The PDK used here is IHP SG13G2 with a modified .lib file: the timing, capacitance and power values were changed, while the .lef, .gds and wire RC files are unchanged. All results below are for the modified .lib, and differ from what the original PDK gives.

===== src/rtl/jam1_alu_pkg.sv =====
// Shared definitions for the JAM-1 ALU flag logic.
//   carry_mode codes : carry-in selection requested of the adder
//   flag_op codes    : explicit flag manipulation ops
//   F_* indices      : bit positions inside a {V,S,Z,C} flag image
package jam1_alu_pkg;

  localparam logic [1:0] CM_ZERO = 2'b00;
  localparam logic [1:0] CM_FLAG = 2'b01;
  localparam logic [1:0] CM_ONE  = 2'b10;

  localparam logic [1:0] FOP_NONE = 2'b00;
  localparam logic [1:0] FOP_CLC  = 2'b01;
  localparam logic [1:0] FOP_SEC  = 2'b10;
  localparam logic [1:0] FOP_LOAD = 2'b11;

  localparam int F_C = 0;
  localparam int F_Z = 1;
  localparam int F_S = 2;
  localparam int F_V = 3;

endpackage


===== src/rtl/alu_flag_calc.sv =====
// Combinational C/Z/S/V derivation from an adder result.
// Ports:
//   lhs, rhs   : adder operands (rhs already inverted for subtract)
//   sum        : adder result
//   carry_out  : adder carry out
//   flags      : derived {V,S,Z,C}
module alu_flag_calc
  import jam1_alu_pkg::*;
#(
  parameter int WIDTH = 8
) (
  input  logic [WIDTH-1:0] lhs,
  input  logic [WIDTH-1:0] rhs,
  input  logic [WIDTH-1:0] sum,
  input  logic             carry_out,
  output logic [3:0]       flags
);

  always_comb begin
    flags      = 4'b0000;
    flags[F_C] = carry_out;
    flags[F_Z] = (sum == '0);
    flags[F_S] = sum[WIDTH-1];
    // Signed overflow: operands agree in sign but the result does not.
    flags[F_V] = (lhs[WIDTH-1] == rhs[WIDTH-1]) && (sum[WIDTH-1] != lhs[WIDTH-1]);
  end

endmodule


===== src/rtl/alu_flags.sv =====
// JAM-1 ALU flags unit. Captures a candidate flag image into a pending stage,
// commits it to flags_q on the following edge, and forwards the pending image
// so a carry-chained op right behind a flag writer sees the new carry.
// Ports:
//   clk, rst_n            : clock, async active-low reset
//   stall                 : holds pending stage and committed flags
//   flush                 : drops this cycle's capture
//   flags_we, flag_op     : arithmetic flag write / CLC, SEC, LOAD
//   flags_in              : {V,S,Z,C} image for LOAD
//   carry_mode            : carry-in request, echoed as CarrySelectB/A
//   LHS, RHS, AdderOut, CarryOut : adder interface
//   CarrySelectA/B        : carry-select encode to the adder
//   CarryFlag             : forwarded carry flag
//   flags_q               : committed {V,S,Z,C}
module alu_flags
  import jam1_alu_pkg::*;
#(
  parameter int         WIDTH    = 8,
  parameter logic [3:0] FLAG_RST = 4'b0000
) (
  input  logic             clk,
  input  logic             rst_n,
  input  logic             stall,
  input  logic             flush,
  input  logic             flags_we,
  input  logic [1:0]       flag_op,
  input  logic [3:0]       flags_in,
  input  logic [1:0]       carry_mode,
  input  logic [WIDTH-1:0] LHS,
  input  logic [WIDTH-1:0] RHS,
  input  logic [WIDTH-1:0] AdderOut,
  input  logic             CarryOut,
  output logic             CarrySelectA,
  output logic             CarrySelectB,
  output logic             CarryFlag,
  output logic [3:0]       flags_q
);

  logic [3:0] derived;
  logic [3:0] fwd;
  logic [3:0] cand;
  logic       capture;

  logic       pend_valid_q, pend_valid_d;
  logic [3:0] pend_flags_q, pend_flags_d;
  logic [3:0] flags_d;

  alu_flag_calc #(.WIDTH(WIDTH)) u_calc (
    .lhs       (LHS),
    .rhs       (RHS),
    .sum       (AdderOut),
    .carry_out (CarryOut),
    .flags     (derived)
  );

  // The encode is a straight echo of carry_mode; the adder decodes 11 as 0.
  assign CarrySelectA = carry_mode[0];
  assign CarrySelectB = carry_mode[1];

  assign fwd       = pend_valid_q ? pend_flags_q : flags_q;
  assign CarryFlag = fwd[F_C];
  assign capture   = flags_we || (flag_op != FOP_NONE);

  always_comb begin
    cand = derived;
    case (flag_op)
      FOP_CLC:  cand = {fwd[3:1], 1'b0};
      FOP_SEC:  cand = {fwd[3:1], 1'b1};
      FOP_LOAD: cand = flags_in;
      default:  cand = derived;
    endcase
  end

  always_comb begin
    pend_valid_d = pend_valid_q;
    pend_flags_d = pend_flags_q;
    flags_d      = flags_q;
    if (!stall) begin
      if (pend_valid_q) flags_d = pend_flags_q;
      pend_valid_d = capture && !flush;
      pend_flags_d = cand;
    end
  end

  always_ff @(posedge clk or negedge rst_n) begin
    if (!rst_n) begin
      flags_q      <= FLAG_RST;
      pend_valid_q <= 1'b0;
      pend_flags_q <= 4'b0000;
    end else begin
      flags_q      <= flags_d;
      pend_valid_q <= pend_valid_d;
      pend_flags_q <= pend_flags_d;
    end
  end

endmodule


===== config.mk =====
export PLATFORM = ihp-sg13g2
export DESIGN_NAME = alu_flags
export DESIGN_NICKNAME = d
export VERILOG_FILES = /design/src/rtl/jam1_alu_pkg.sv /design/src/rtl/alu_flag_calc.sv /design/src/rtl/alu_flags.sv
export SDC_FILE = /design/constraint.sdc
export NUM_CORES = 1
export LEC_CHECK = 0
export BUFFER_PORTS_ARGS = -buffer_cell sg13g2_buf_2
export CAP_MARGIN = 20
export CORE_AREA = 20 20 83 86
export CTS_CLUSTER_SIZE = 6
export DETAILED_ROUTE_END_ITERATION = 10
export DIE_AREA = 0 0 103 106
export GPL_TIMING_DRIVEN = 0
export LIB_FILES = /design/modified/sg13g2_stdcell_typ_1p20V_25C.lib
export SETUP_SLACK_MARGIN = 0.02
export SLEW_MARGIN = 10
export SYNTH_ARGS = -nofsm -noshare
export SYNTH_HDL_FRONTEND = slang
export SYNTH_SLANG_ARGS = --single-unit
export TNS_END_PERCENT = 100

===== constraint.sdc =====
create_clock -name clk -period 1.58 [get_ports clk]
set_input_delay 0.316 -clock clk [delete_from_list [all_inputs] [get_ports clk]]
set_output_delay 0.316 -clock clk [all_outputs]
set_load 0.005 [all_outputs]

===== ihp-sg13g2_excerpts/config.mk =====
# From ihp-sg13g2/config.mk (excerpt)
# The design's config.mk overrides what is set with ?=.
export DONT_USE_CELLS += \
sg13g2_lgcp_1 \
sg13g2_sighold \
sg13g2_slgcp_1 \
sg13g2_dfrbp_2
export CORE_MARGIN ?= 17.5
export PLACE_DENSITY ?= 0.65
export MIN_ROUTING_LAYER    ?= Metal2
export MAX_ROUTING_LAYER    ?= Metal5

===== ihp-sg13g2_excerpts/tech.lef =====
# From ihp-sg13g2/lef/sg13g2_tech.lef (excerpt)
LAYER Metal1
  TYPE ROUTING ;
  DIRECTION HORIZONTAL ;
  PITCH 0.42 ;
  WIDTH 0.16 ;
END Metal1
LAYER Metal2
  TYPE ROUTING ;
  DIRECTION VERTICAL ;
  PITCH 0.48 ;
  WIDTH 0.20 ;
END Metal2
LAYER Metal3
  TYPE ROUTING ;
  DIRECTION HORIZONTAL ;
  PITCH 0.42 ;
  WIDTH 0.20 ;
END Metal3
LAYER Metal4
  TYPE ROUTING ;
  DIRECTION VERTICAL ;
  PITCH 0.48 ;
  WIDTH 0.20 ;
END Metal4
LAYER Metal5
  TYPE ROUTING ;
  DIRECTION HORIZONTAL ;
  PITCH 0.42 ;
  WIDTH 0.20 ;
END Metal5
# From ihp-sg13g2/lef/sg13g2_stdcell.lef (excerpt)
SITE CoreSite
  CLASS CORE ;
  SIZE 0.48 BY 3.78 ;
END CoreSite

===== ihp-sg13g2_excerpts/setRC.tcl =====
# From ihp-sg13g2/setRC.tcl (excerpt)
# Resistance in kohm and capacitance in pF, per um of wire. Final timing uses extracted values instead.
set_layer_rc -layer Metal2 -resistance 2.53519E-03 -capacitance 1.69121E-04
set_layer_rc -layer Metal3 -resistance 1.54329E-03 -capacitance 1.82832E-04
set_layer_rc -layer Metal4 -resistance 6.31424E-04 -capacitance 1.66454E-04
set_layer_rc -layer Metal5 -resistance 6.84051E-04 -capacitance 8.57431E-05
set_wire_rc -signal -resistance 2.07259E-03 -capacitance 1.73072E-04
set_wire_rc -clock -resistance 2.48603E-03 -capacitance 1.44812E-04

===== ihp-sg13g2_excerpts/modified/cells.lib =====
/* modified .lib (not the original values) */
/* Excerpt of the modified library that the flow read. Cells: for some kinds of gate, the type with
   the most instances after synthesis of run 1. Some cells of the worst setup path after layout of
   run 1 are included. Some of that path's arcs have their delay table, with only the index points
   near the path's slews and loads. Of an arc's conditions, only those that set its delay on the
   path are kept. The other tables are samples, cut to their first index points. Everything else is
   left out. */
/* /design/modified/sg13g2_stdcell_typ_1p20V_25C.lib (modified) */
library (sg13g2_stdcell_typ_1p20V_25C) {
  delay_model : table_lookup;
  capacitive_load_unit (1,pf);
  leakage_power_unit : "1pW";
  time_unit : "1ns";
  voltage_unit : "1V";
  input_threshold_pct_fall : 50;
  input_threshold_pct_rise : 50;
  nom_voltage : 1.2;
  output_threshold_pct_fall : 50;
  output_threshold_pct_rise : 50;
  slew_lower_threshold_pct_fall : 20;
  slew_lower_threshold_pct_rise : 20;
  slew_upper_threshold_pct_fall : 80;
  slew_upper_threshold_pct_rise : 80;
  power_lut_template (POWER_7x7ds1) {
    variable_1 : input_transition_time;
    variable_2 : total_output_net_capacitance;
  }
  lu_table_template (TIMING_DELAY_7x7ds1) {
    variable_1 : input_net_transition;
    variable_2 : total_output_net_capacitance;
  }
  power_lut_template (passive_POWER_7x1ds1) {
    variable_1 : input_transition_time;
  }
  cell (sg13g2_a221oi_1) {
    area : 14.5152;
    cell_leakage_power : 178.377;
    pin (Y) {
      direction : "output";
      function : "!((A1*A2)+(B1*B2)+C1)";
      max_capacitance : 0.3;
      timing () {
        related_pin : "A1";
        timing_sense : negative_unate;
        timing_type : combinational;
        cell_rise (TIMING_DELAY_7x7ds1) {
          index_1 ("0.0186, 0.0966");
          index_2 ("0.001, 0.0234");
          values ( \
            "0.149506, 0.43029", \
            "0.189192, 0.47292" \
          );
        }
      }
      internal_power () {
        related_pin : "C1";
        rise_power (POWER_7x7ds1) {
          index_1 ("0.0186, 0.0966, 0.174");
          index_2 ("0.001, 0.0234, 0.039");
          values ( \
            "0.00610845, 0.00662061, 0.00662232", \
            "0.0058736, 0.0062289, 0.00628558", \
            "0.00609422, 0.00623701, 0.00618805" \
          );
        }
      }
    }
    pin (A1) {
      direction : "input";
      capacitance : 0.00418284;
      rise_capacitance : 0.00414716;
      fall_capacitance : 0.00421851;
    }
    pin (A2) {
      direction : "input";
      capacitance : 0.00423348;
      rise_capacitance : 0.00430157;
      fall_capacitance : 0.00416541;
    }
    pin (B1) {
      direction : "input";
      capacitance : 0.00412359;
      rise_capacitance : 0.00411186;
      fall_capacitance : 0.00413532;
    }
    pin (B2) {
      direction : "input";
      capacitance : 0.00425903;
      rise_capacitance : 0.0043502;
      fall_capacitance : 0.00416788;
    }
    pin (C1) {
      direction : "input";
      capacitance : 0.00402682;
      rise_capacitance : 0.00413605;
      fall_capacitance : 0.00391759;
    }
  }
  cell (sg13g2_and3_1) {
    area : 12.7008;
    cell_leakage_power : 145.195;
    pin (X) {
      direction : "output";
      function : "(A*B*C)";
      max_capacitance : 0.3;
      timing () {
        related_pin : "A";
        timing_sense : positive_unate;
        timing_type : combinational;
        cell_rise (TIMING_DELAY_7x7ds1) {
          index_1 ("0.0186, 0.0966, 0.174");
          index_2 ("0.001, 0.0234");
          values ( \
            "0.0899004, 0.165508", \
            "0.1217, 0.197818", \
            "0.144849, 0.222502" \
          );
        }
      }
    }
    pin (A) {
      direction : "input";
      capacitance : 0.00365144;
      rise_capacitance : 0.00364118;
      fall_capacitance : 0.00366168;
    }
    pin (B) {
      direction : "input";
      capacitance : 0.00362075;
      rise_capacitance : 0.0036814;
      fall_capacitance : 0.0035601;
    }
    pin (C) {
      direction : "input";
      capacitance : 0.00363237;
      rise_capacitance : 0.00371032;
      fall_capacitance : 0.00355442;
    }
  }
  cell (sg13g2_buf_1) {
    area : 7.2576;
    cell_leakage_power : 98.1821;
    pin (X) {
      direction : "output";
      function : "A";
      max_capacitance : 0.3;
    }
    pin (A) {
      direction : "input";
      capacitance : 0.00230866;
      rise_capacitance : 0.00233858;
      fall_capacitance : 0.00227873;
    }
  }
  cell (sg13g2_buf_16) {
    area : 45.36;
    pin (X) {
      direction : "output";
      function : "A";
      max_capacitance : 4.8;
      timing () {
        related_pin : "A";
        timing_sense : positive_unate;
        timing_type : combinational;
        cell_rise (TIMING_DELAY_7x7ds1) {
          index_1 ("0.0186, 0.0966, 0.174");
          index_2 ("0.001, 0.3744, 0.624");
          values ( \
            "0.057089, 0.132541, 0.177483", \
            "0.0954822, 0.172152, 0.216999", \
            "0.120387, 0.199112, 0.243761" \
          );
        }
      }
    }
    pin (A) {
      direction : "input";
      capacitance : 0.0173909;
      rise_capacitance : 0.0176825;
      fall_capacitance : 0.0170993;
    }
  }
  cell (sg13g2_buf_2) {
    area : 9.072;
    pin (X) {
      direction : "output";
      function : "A";
      max_capacitance : 0.6;
      timing () {
        related_pin : "A";
        timing_sense : positive_unate;
        timing_type : combinational;
        cell_fall (TIMING_DELAY_7x7ds1) {
          index_1 ("0.0186, 0.0966");
          index_2 ("0.001, 0.0468, 0.078");
          values ( \
            "0.0622687, 0.125019, 0.16086", \
            "0.0992753, 0.163352, 0.199279" \
          );
        }
      }
    }
    pin (A) {
      direction : "input";
      capacitance : 0.00267165;
      rise_capacitance : 0.00271626;
      fall_capacitance : 0.00262703;
    }
  }
  cell (sg13g2_dfrbpq_1) {
    area : 48.9888;
    cell_leakage_power : 837.246;
    pin (Q) {
      direction : "output";
      function : "IQ";
      max_capacitance : 0.3;
      timing () {
        related_pin : "CLK";
        timing_sense : non_unate;
        timing_type : rising_edge;
        cell_rise (TIMING_DELAY_7x7ds1) {
          index_1 ("0.0186, 0.0966");
          index_2 ("0.001, 0.0234");
          values ( \
            "0.153186, 0.217125", \
            "0.190005, 0.254508" \
          );
        }
      }
    }
    pin (CLK) {
      direction : "input";
      capacitance : 0.00351749;
      rise_capacitance : 0.00377107;
      fall_capacitance : 0.00322165;
      internal_power () {
        rise_power (passive_POWER_7x1ds1) {
          index_1 ("0.0186, 0.0966, 0.174");
          values ( \
            "0.0165702, 0.0159907, 0.0160303" \
          );
        }
      }
    }
    pin (D) {
      direction : "input";
      capacitance : 0.00180292;
      rise_capacitance : 0.0017901;
      fall_capacitance : 0.00181574;
    }
    pin (RESET_B) {
      direction : "input";
      capacitance : 0.00646006;
      rise_capacitance : 0.00647267;
      fall_capacitance : 0.00644954;
    }
    ff (IQ,IQN) {
      clear : "RESET_B'";
      clocked_on : "CLK";
      next_state : "D";
    }
  }
  cell (sg13g2_inv_1) {
    area : 5.4432;
    cell_leakage_power : 67.4134;
    pin (Y) {
      direction : "output";
      function : "!(A)";
      max_capacitance : 0.3;
      timing () {
        related_pin : "A";
        timing_sense : negative_unate;
        timing_type : combinational;
        cell_rise (TIMING_DELAY_7x7ds1) {
          index_1 ("0.0186, 0.0966");
          index_2 ("0.001, 0.0234, 0.039");
          values ( \
            "0.0329035, 0.135835, 0.205019", \
            "0.0637334, 0.203806, 0.275747" \
          );
        }
      }
    }
    pin (A) {
      direction : "input";
      capacitance : 0.00352696;
      rise_capacitance : 0.00359062;
      fall_capacitance : 0.00346332;
    }
  }
  cell (sg13g2_mux2_1) {
    area : 18.144;
    cell_leakage_power : 330.094;
    pin (X) {
      direction : "output";
      function : "(!S*A0)+(S*A1)";
      max_capacitance : 0.3;
      internal_power () {
        related_pin : "S";
        rise_power (POWER_7x7ds1) {
          index_1 ("0.0186, 0.0966");
          index_2 ("0.001, 0.0234, 0.039");
          values ( \
            "0.0147951, 0.0154155, 0.0154603", \
            "0.0146463, 0.0152352, 0.0153304" \
          );
        }
      }
    }
    pin (A0) {
      direction : "input";
      capacitance : 0.00419863;
      rise_capacitance : 0.00426275;
      fall_capacitance : 0.0041345;
    }
    pin (A1) {
      direction : "input";
      capacitance : 0.00435576;
      rise_capacitance : 0.00441962;
      fall_capacitance : 0.0042919;
    }
    pin (S) {
      direction : "input";
      capacitance : 0.00762597;
      rise_capacitance : 0.00769585;
      fall_capacitance : 0.00755609;
    }
  }
  cell (sg13g2_mux2_2) {
    area : 19.9584;
    pin (X) {
      direction : "output";
      function : "(!S*A0)+(S*A1)";
      max_capacitance : 0.6;
      timing () {
        related_pin : "S";
        timing_sense : negative_unate;
        timing_type : combinational;
        when : "(A0 * !A1)";
        cell_fall (TIMING_DELAY_7x7ds1) {
          index_1 ("0.0186, 0.0966");
          index_2 ("0.001, 0.0468, 0.078");
          values ( \
            "0.289528, 0.431783, 0.500628", \
            "0.349904, 0.492615, 0.561105" \
          );
        }
      }
    }
    pin (A0) {
      direction : "input";
      capacitance : 0.00418584;
      rise_capacitance : 0.00424544;
      fall_capacitance : 0.00412623;
    }
    pin (A1) {
      direction : "input";
      capacitance : 0.00434166;
      rise_capacitance : 0.00440147;
      fall_capacitance : 0.00428185;
    }
    pin (S) {
      direction : "input";
      capacitance : 0.00761369;
      rise_capacitance : 0.00768379;
      fall_capacitance : 0.00754358;
    }
  }
  cell (sg13g2_nand2b_1) {
    area : 9.072;
    cell_leakage_power : 226.368;
    pin (Y) {
      direction : "output";
      function : "!(!A_N*B)";
      max_capacitance : 0.3;
      timing () {
        related_pin : "A_N";
        timing_sense : positive_unate;
        timing_type : combinational;
        cell_rise (TIMING_DELAY_7x7ds1) {
          index_1 ("0.0186, 0.0966, 0.174");
          index_2 ("0.001, 0.0234, 0.039");
          values ( \
            "0.0765722, 0.172818, 0.236793", \
            "0.125598, 0.222683, 0.286934", \
            "0.156518, 0.254491, 0.31864" \
          );
        }
      }
    }
    pin (A_N) {
      direction : "input";
      capacitance : 0.00244398;
      rise_capacitance : 0.00247659;
      fall_capacitance : 0.00241136;
    }
    pin (B) {
      direction : "input";
      capacitance : 0.00329765;
      rise_capacitance : 0.00342664;
      fall_capacitance : 0.00316867;
    }
  }
  cell (sg13g2_nor3_1) {
    area : 9.072;
    cell_leakage_power : 89.3791;
    pin (Y) {
      direction : "output";
      function : "!(A+B+C)";
      max_capacitance : 0.3;
      timing () {
        related_pin : "A";
        timing_sense : negative_unate;
        timing_type : combinational;
        cell_rise (TIMING_DELAY_7x7ds1) {
          index_1 ("0.0186, 0.0966");
          index_2 ("0.001, 0.0234");
          values ( \
            "0.0783019, 0.281114", \
            "0.104387, 0.309044" \
          );
        }
      }
    }
    pin (A) {
      direction : "input";
      capacitance : 0.0033723;
      rise_capacitance : 0.00332655;
      fall_capacitance : 0.00341804;
    }
    pin (B) {
      direction : "input";
      capacitance : 0.00338493;
      rise_capacitance : 0.00337417;
      fall_capacitance : 0.00339571;
    }
    pin (C) {
      direction : "input";
      capacitance : 0.00324661;
      rise_capacitance : 0.00333332;
      fall_capacitance : 0.0031599;
    }
  }
  cell (sg13g2_o21ai_1) {
    area : 9.072;
    cell_leakage_power : 115.242;
    pin (Y) {
      direction : "output";
      function : "!((A1+A2)*B1)";
      max_capacitance : 0.3;
      timing () {
        related_pin : "A1";
        timing_sense : negative_unate;
        timing_type : combinational;
        cell_rise (TIMING_DELAY_7x7ds1) {
          index_1 ("0.0186, 0.0966, 0.174");
          index_2 ("0.001, 0.0234, 0.039");
          values ( \
            "0.0835519, 0.279534, 0.41373", \
            "0.119185, 0.32004, 0.45459", \
            "0.142355, 0.354706, 0.489749" \
          );
        }
      }
    }
    pin (A1) {
      direction : "input";
      capacitance : 0.00505732;
      rise_capacitance : 0.00519627;
      fall_capacitance : 0.00491838;
    }
    pin (A2) {
      direction : "input";
      capacitance : 0.0050109;
      rise_capacitance : 0.00529131;
      fall_capacitance : 0.00473049;
    }
    pin (B1) {
      direction : "input";
      capacitance : 0.00481445;
      rise_capacitance : 0.00494943;
      fall_capacitance : 0.00467946;
    }
  }
  cell (sg13g2_xor2_1) {
    area : 14.5152;
    cell_leakage_power : 299.404;
    pin (X) {
      direction : "output";
      function : "(A^B)";
      max_capacitance : 0.3;
      timing () {
        related_pin : "A";
        timing_sense : non_unate;
        timing_type : combinational;
        cell_rise (TIMING_DELAY_7x7ds1) {
          index_1 ("0.0186, 0.0966");
          index_2 ("0.001, 0.0234");
          values ( \
            "0.062837, 0.204014", \
            "0.0934534, 0.239431" \
          );
        }
      }
    }
    pin (A) {
      direction : "input";
      capacitance : 0.00654961;
      rise_capacitance : 0.00662756;
      fall_capacitance : 0.00647164;
    }
    pin (B) {
      direction : "input";
      capacitance : 0.0058546;
      rise_capacitance : 0.00594712;
      fall_capacitance : 0.00576207;
    }
  }
}

The following results are with the modified .lib, not the original.
=== Yosys cells after proc, flatten, opt, wreduce, memory -nomap -nowiden ===
Index checks and enable logic that the tools add are counted.
W data, S select, Z words.

* Register bits: 9
* Output and inout port bits: 7
* Word-level logic and storage cells: 16
* Input port bits: 38

* Reduce and logical (&&, ||, !) cells: 6
* Mux-type cells: 2
* Eq/ne operators: 5

{| class="wikitable"
|+ Operators with widths
! cell !! count
|-
| $pmux W4 S3 || 1
|-
| $logic_not A8 Y1 || 1
|-
| $eq A2 B2 Y1 const B || 2
|-
| $mux W4 || 1
|-
| $eq A2 B1 Y1 const B || 1
|-
| $logic_and A1 B1 Y1 || 2
|-
| $reduce_bool A2 Y1 || 1
|-
| $eq A1 B1 Y1 || 1
|-
| $logic_not A1 Y1 || 1
|-
| $logic_or A1 B1 Y1 || 1
|-
| $ne A1 B1 Y1 || 1
|}

=== Logic depth before layout (Yosys ltp) ===
Gate-level depths: netlist of run 1.

* Depth after elaboration: 3
* Gate-level depth with buffers: 5
* Gate-level depth less buffers: 4

=== Cells and area by module ===
A second synthesis of run 1 with hierarchy kept.

* Cells, all modules: 59
* Area total of the unflattened synthesis: 1,025.1 um^2

{| class="wikitable"
|+ By module, submodules not included
! module !! area each (um^2) !! sequential area each (um^2) !! cells each !! instances
|-
| alu_flags || 927.2 || 440.9 || 51 || 1
|-
| alu_flag_calc || 98.0 || 0.0 || 8 || 1
|}

=== Worst setup path after synthesis of run 1 ===
OpenSTA, ideal clock, no wires.

* Path type: flip-flop to flip-flop
* Start: register pend_valid_q
* End: register pend_flags_q[1]
* Cell stages (with the launch flop): 5
* Arrival time: 0.890 ns
* Buffers on the path: 1
* Period minus slack after synthesis: 1.033 ns
* Setup slack: 0.547 ns
* Required time: 1.437 ns
* Library setup time: 0.143 ns
* Cell sequence: dfrbpq_1 > buf_16 > mux2_1 > a221oi_1 > a22oi_1

* Word-level cells in the longest chain between the ends: 2

{| class="wikitable"
|+ RTL lines
! what !! RTL line !! RTL
|-
| start, declared || alu_flags.sv:44 || <nowiki>logic pend_valid_q, pend_valid_d;</nowiki>
|-
| start signal, assigned || alu_flags.sv:92 || <nowiki>pend_valid_q <= pend_valid_d;</nowiki>
|-
| $mux W4 || -- ||
|-
| $pmux W4 S3 || alu_flags.sv:66 || <nowiki>case (flag_op)</nowiki>
|-
| end signal, assigned || alu_flags.sv:93 || <nowiki>pend_flags_q <= pend_flags_d;</nowiki>
|-
| end, declared || alu_flags.sv:45 || <nowiki>logic [3:0] pend_flags_q, pend_flags_d;</nowiki>
|}

Every way passes these cells.
A chain may end at the register's enable or synchronous reset.

=== Worst setup path in the final report of run 1 ===
* Start: register pend_valid_q
* End: output CarryFlag

* Word-level cells in the longest chain between the ends: 1

{| class="wikitable"
|+ RTL lines
! what !! RTL line !! RTL
|-
| $mux W4 || -- ||
|-
| end, declared || alu_flags.sv:35 || <nowiki>output logic CarryFlag,</nowiki>
|}

Every way passes these cells.

=== The excerpt's cells in the synthesized netlist of run 1 ===
{| class="wikitable"
|+ Cells by type
! library cell !! count !! area of all instances (um^2)
|-
| dfrbpq_1 || 9 || 440.9
|-
| mux2_1 || 6 || 108.9
|-
| inv_1 || 6 || 32.7
|-
| nor3_1 || 4 || 36.3
|-
| a221oi_1 || 3 || 43.5
|-
| o21ai_1 || 3 || 27.2
|-
| nand2b_1 || 2 || 18.1
|-
| buf_1 || 2 || 14.5
|-
| buf_16 || 1 || 45.4
|-
| mux2_2 || 1 || 20.0
|-
| xor2_1 || 1 || 14.5
|-
| and3_1 || 1 || 12.7
|-
| other types (9) || 14 || 145.0
|-
| total || 53 || 959.7
|}

=== Cell delays on the worst setup path of the routed design of run 1 ===
With extracted wires. A load is pins plus wire; the timer also models wire resistance, so a delay can differ from the table's value at that load.

* Path type: flip-flop to output port
* Launch clock arrival: 0.1728 ns

{| class="wikitable"
|+ Arc by arc
! library cell !! pins !! edge in and out !! input wire delay (ns) !! input transition (ns) !! fanout !! output load (pF) !! arc delay (ns)
|-
| dfrbpq_1 || CLK->Q || rise->rise || 0.0000 || 0.0672 || 1 || 0.0189 || 0.2273
|-
| buf_16 || A->X || rise->rise || 0.0002 || 0.0826 || 7 || 0.0469 || 0.0978
|-
| mux2_2 || S->X || rise->fall || 0.0010 || 0.0285 || 2 || 0.0080 || 0.3188
|-
| buf_2 || A->X || fall->fall || 0.0000 || 0.0786 || 1 || 0.0081 || 0.1006
|}

* Arrival time: 0.9185 ns
* Required time: 1.2640 ns
* Setup slack: 0.3455 ns

The following results are with the modified .lib, not the original.
==> reports/qor.yml, run 1 <==
drc: 0
taps: 0
slew_violations: 0
p_leak_nw: 205.2
setup_viol: 0
grt_usage: 0.03034
via_per_inst: 5.414
worstMarginPinSlew_ps: 272.1
final_common_cell: "buf_2"
die_h_um: 106
rsz0062_at_grt: "false"
peakVddDrop_mv: 4.380
placed_area_um2: 1228
initial_core_util: 0.2543
netlist-cell-type-count: 21
clock_path_buffers: 2
critPathLaunch: "pend_valid_q"
synth.top_cell.area_share: 0.4594
cts_tree: "built"
postCtsHoldBufs: 0
cts_resized: 0
cap_viol_max_count: 0
numCtsBuffers: 3
path_class: "register to output port"
yosysSeqAreaShare: 0.4594
syn2layout_area_growth_pct: 32.33
ant_nets: 0
power_density_nw_per_um2: 753.9
num_vias: 471
coreArea_um2: 3774
syn_area_um2: 959.8
antenna_found_initial: 0
cts_sinks: 9
dieArea_um2: 10920
fin_area_um2: 1270
startpoint_type: "register"
htreeDepth: 1
postCtsSetupBuffers: 0
syn_inst: 53
grt_pass1_vias: 552
grt_pass1_wl_um: 3412
path_clk_slew_ps: 70
cp_cell_sequence: "buf_16, mux2_2, buf_2"
first_iter_violations: 7
insertion_delay_ps: 170
drt-total-wl_um: 2174
end_kind: "output port"
slowest_delay_ps: 320
yosys-top-cells-area: "dfrbpq_1 46%, mux2_1 11%, buf_16 4.7%"
dpl.hpwl_um: 1867
synth_nets: 91
skew_ps: 6.528
grt_max_degree: 9
cp_num_buf_inv: 2
hold_viol_final: 0
fin_crit_ps: 1235
ys_warn_count: 1
cp_top_family: "multiplexers"
slew_headroom: 0.8915
drive_above_1_share: 0.4023
dr.pass1.iters: 4
r2r-start: "pend_valid_q"
yosysTopAreaCell: "dfrbpq_1"
cp_data_arrival_time_ps: 920
nNetsFinal: 126
final_cell_mix: "31 x buf_2, 9 x dfrbpq_1, 6 x mux2_1, 6 x inv_1"
crit_path_max_fanout: 7
port_buffers: 28
wire_per_inst_um: 24.99
setup_tns_ps: 0
ys_ff_latch: 9
drv_fanout: 0
ios: 45
finalCritPeriodShare: 0.7814
slowest_stage: "mux2_2"
grt_overflow: 0
status: "finished clean"
diodes: 0
r2r_slack_ps: 450
cp_data_required_time_ps: 1260
die_w_um: 103
gp_congestion: 0.5945
core.rowCount: 16
cts-root-buf: "buf_2"
hold_class: "input port to async pin"
syn_area_per_cell_um2: 18.11
fmax_mhz: 810.0
==> cell usage after synthesis (all sizes together) <==
library cell / number
buf: 4
nor2: 1
nand3: 1
nor3: 4
xor2: 1
mux2: 7
a221oi: 3
inv: 6
nand2b: 2
o21ai: 3
nor4: 2
a22oi: 3
and2: 1
and3: 1
nand2: 1
a21o: 2
dfrbpq: 9
nor2b: 2
==> state kept, by name, summed over array words and instances (netlist names) <==
signal and cells:
flags_q 4, pend_flags_q 4, pend_valid_q 1
==> power breakdown <==
group	internal, mW	switching, mW
clock network	0.0986	0.0577
logic	0.151	0.0596
registers	0.562	0.0285
total	0.812	0.146
==> through the flow <==
stage	hold slack (ps)	power, mW	setup slack [ps]	utilization	std cells
floorplan	308.9	0.7152	547.3	-	53
global placement	324.2	0.8079	396.2	0.3216	81
detailed placement	352.5	0.8123	337.5	0.3255	83
CTS	316.7	0.9655	331.2	0.3365	87
global route	304.7	0.9922	288.2	0.3365	87
finish	317.8	0.9575	345.5	0.3365	87
==> layer usage <==
| metal | GRT usage | vias to the layer above | routed length (um) |
|---|---|---|---|
| Metal1 | - | 264 | - |
| Metal2 | 0.05839 | 207 | 872 |
| Metal3 | 0.06188 | 0 | 1302 |
| Metal4 | 0 | 0 | 0 |
| Metal5 | 0 | - | 0 |
==> final timing paths <==
| check | to | cells past startpoint |
|---|---|---|
| setup reg to reg | pend_flags_q[3] | 4 |
| min in group clk | pend_flags_q[0] | 2 |
| hold / removal | pend_flags_q[3] | 1 |
| setup / recovery | CarryFlag | 3 |
| max in group asynchronous | flags_q[1] | 2 |
| hold reg to reg | pend_flags_q[0] | 2 |
==> cells by family (layout without fill, tap and decap cells) <==
| logic type | Yosys count | in the layout | synth area share |
|---|---|---|---|
| compound gates | 11 | 11 | 0.1341 |
| xor+xnor | 1 | 1 | 0.01512 |
| buf+inv | 10 | 44 | 0.1115 |
| flops | 9 | 9 | 0.4594 |
| mux | 7 | 7 | 0.1342 |
| simple gates | 15 | 15 | 0.1456 |
==> layout make-up <==
cell class / instances / area (um2)
sequential: 9 / 440.9
fill: 257 / 2504
buffer: 4 / 74.39
clock buffer: 4 / 41.73
multi-input combinational: 34 / 411.9
inverter: 6 / 32.66
timing repair buffer: 30 / 268.5
Power figures use the tool's default switching activity.
==> run 2, diff against run 1 <==
--- a/config.mk
+++ b/config.mk
@@ -5,6 +5,7 @@
 export SDC_FILE = /design/constraint.sdc
 export NUM_CORES = 1
 export LEC_CHECK = 0
+export ABC_AREA = 1
 export BUFFER_PORTS_ARGS = -buffer_cell sg13g2_buf_2
 export CAP_MARGIN = 20
 export CORE_AREA = 20 20 83 86
==> constraint.sdc (replaced) <==
create_clock -name clk -period 1 [get_ports clk]
set_input_delay 0.2 -clock clk [delete_from_list [all_inputs] [get_ports clk]]
set_output_delay 0.2 -clock clk [all_outputs]
set_load 0.005 [all_outputs]
The following results are with the modified .lib, not the original.
==> run 2 against run 1 <==
Non-clock buffer count increased by 2; critical path depth is 1 higher; flip-flop and latch count unchanged; largest power group unchanged; worst setup slack got worse by 280 ps; sequential share of layout area is 3.6 points lower; largest cell class is now multi-input combinational cells.
==> reports/qor.yml, run 2 <==
clock_path_buffers: 2  # unchanged
gp_congestion: 0.5526  # -7.0%
ys_ff_latch: 9  # unchanged
dr.pass1.iters: 4  # unchanged
synth.top_cell.area_share: 0.4030  # -0.05641
syn_inst: 86  # +62%
taps: 0  # unchanged
slew_violations: 0  # unchanged
syn_area_um2: 1094  # +14%
synth_nets: 124  # +36%
p_leak_nw: 190.8  # -7.0%
placed_cells: 115  # +39%
grt_pass1_vias: 645  # +17%
skew_ps: 4.718  # -1.811 ps
grt_max_degree: 9  # unchanged
cap_viol_max_count: 0  # unchanged
power_density_nw_per_um2: 965.8  # +28%
netlist-cell-type-count: 18  # -14%
crit_path_max_fanout: 8  # +1
initial_core_util: 0.2899  # +0.03558
rsz0062_at_grt: "false"
path_class: "register to output port"
nNetsFinal: 160  # +27%
hold_class: "input port to async pin"
core.rowCount: 16  # unchanged
synth_commonest_cells: "21 x nor2_1, 10 x nand2_1, 9 x dfrbpq_1, 9 x inv_1, 7 x nor2b_1"
worstMarginPinSlew_ps: 271.0  # -1.136 ps
dieArea_um2: 10920  # unchanged
drt-total-wl_um: 2417  # +11%
drc: 0  # unchanged
ys.flop_type: "dfrbpq_1"
whs_ps: 203.7  # -114.1 ps
final_cell_mix: "31 x buf_2, 21 x nor2_1, 9 x nand2_1, 9 x dfrbpq_1, 8 x inv_1"
coreArea_um2: 3774  # unchanged
hold_viol_final: 0  # unchanged
syn_area_per_cell_um2: 12.72  # -30%
final_common_cell: "buf_2"
ys_warn_count: 1  # unchanged
die_h_um: 106  # unchanged
drive_above_1_share: 0.3471  # -0.05519
cts-root-buf: "buf_2"
synth.most_common_cell: "nor2_1"
antenna_found_initial: 0  # unchanged
grt_usage: 0.03314  # +0.002794
cts_tree: "built"
port_buffers: 27  # -3.6%
peakVddDrop_mv: 4.276  # -2.4%
ios: 45  # unchanged
finalCritPeriodShare: 0.9346
grt_overflow: 0  # unchanged
fmax_mhz: 1070
yosysTopAreaCell: "dfrbpq_1"
die_w_um: 103  # unchanged
htreeDepth: 1  # unchanged
grt_pass1_wl_um: 3794  # +11%
cp_data_required_time_ps: 800  # -460 ps
total_power_mw: 1.367  # +43%
cp_data_arrival_time_ps: 730  # -190 ps
cts_sinks: 9  # unchanged
ant_nets: 0  # unchanged
via_per_inst: 5.008  # -7.5%
yosysSeqAreaShare: 0.4030  # -0.05641
drv_fanout: 0  # unchanged
final_cells: 121  # +39%
path_clk_slew_ps: 70  # about the same
end_kind: "output port"
top_regs: "flags_q (4), pend_flags_q (4), pend_valid_q (1)"
dpl.hpwl_um: 2016  # +8.0%
fin_crit_ps: 934.6
num_vias: 606  # +29%
diodes: 0  # unchanged
status: "finished clean"
yosys-top-cells-area: "dfrbpq_1 40%, nor2_1 14%, nand2_1 6.6%"
slew_headroom: 0.8919  # about the same
setup_viol: 0  # unchanged
syn2layout_area_growth_pct: 29.35
first_iter_violations: 30  # +23
wire_per_inst_um: 19.98  # -20%
startpoint_type: "register"
numCtsBuffers: 3  # unchanged
insertion_delay_ps: 170  # about the same
setup_tns_ps: 0  # unchanged
fillCellCount: 260  # +1.2%
==> run 2: cell count changes in the layout (fill, tap and decap cells not counted), moves of 3 or more <==
| cell | previous run | this run |
|---|---|---|
| a21oi_1 | 0 | 6 |
| a221oi_1 | 3 | 0 |
| mux2_1 | 6 | 0 |
| nand2_1 | 1 | 9 |
| nor2_1 | 1 | 21 |
| nor2_2 | 0 | 5 |
| nor2b_1 | 2 | 7 |
==> run 2: logic make-up (layout without fill, tap and decap cells) <==
logic type                count (synthesis)  in the layout  synth area share
AOI/OAI and AO/OA                         8              8           0.06796
DFF                                       9              9            0.4030
and+or+nand+nor                          53             53            0.3964
buffers and inverters                    15             50            0.1194
xor gates and xnor gates                  1              1           0.01327
==> run 2: metrics by stage <==
step / worst slack, ps / cell area, um2 / util
after detailed placement: 95.98 / 1354 / 0.3587
final: 65.44 / 1415 / 0.3750
after global placement: 127.9 / 1339 / 0.3548
after CTS: 31.57 / 1403 / 0.3716
after floorplan: 277.6 / 1094 / -
after global routing: 13.17 / 1415 / 0.3750
==> run 2: path summary, 6_finish.rpt <==
kind | start | endpoint | slack (ps) | cells after the start
setup / recovery | pend_valid_q | CarryFlag | 70 | 4
hold / removal | rst_n | pend_flags_q[3] | 200 | 1
setup reg to reg | pend_valid_q | flags_q[0] | 100 | 7
hold reg to reg | pend_flags_q[2] | pend_flags_q[2] | 320 | 2
max in group asynchronous | rst_n | pend_flags_q[1] | 460 | 2
min in group clk | stall | pend_flags_q[0] | 260 | 3
==> run 2: area by class of cell <==
type | count | area (um2) | area share
Sequential cell | 9 | 440.9 | 0.3115
Timing Repair Buffer | 31 | 274.0 | 0.1936
Multi-Input combinational cell | 62 | 526.2 | 0.3718
Clock buffer | 4 | 41.73 | 0.02949
Inverter | 10 | 61.69 | 0.04359
Buffer | 5 | 70.76 | 0.05000
==> run 2: metal layers <==
layer | global-route usage | routed length (um) | vias up
Metal5 | 0 | 0 | -
Metal4 | 0.002299 | 62 | 0
Metal3 | 0.05398 | 1144 | 10
Metal2 | 0.08046 | 1209 | 259
Metal1 | - | - | 337
==> run 2: critical path, stage by stage (launching register included) <==
cell and delay (ps):
dfrbpq_1 200, buf_8 90, nand2_2 80, o21ai_1 70, buf_2 120
==> run 2: power breakdown <==
part,internal [mW],switching (mW)
combinational,0.172,0.107
sequential,0.813,0.0248
clock,0.156,0.0944
total,1.14,0.226
==> run 2: repair_timing <==
item / 4_1_cts / 5_1_grt
hold buffers: 0 / 0
setup buffers: 1 / 1
pin swaps: 0 / 1
setup endpoints to repair: 1 / 1
gates resized for setup: 0 / 2
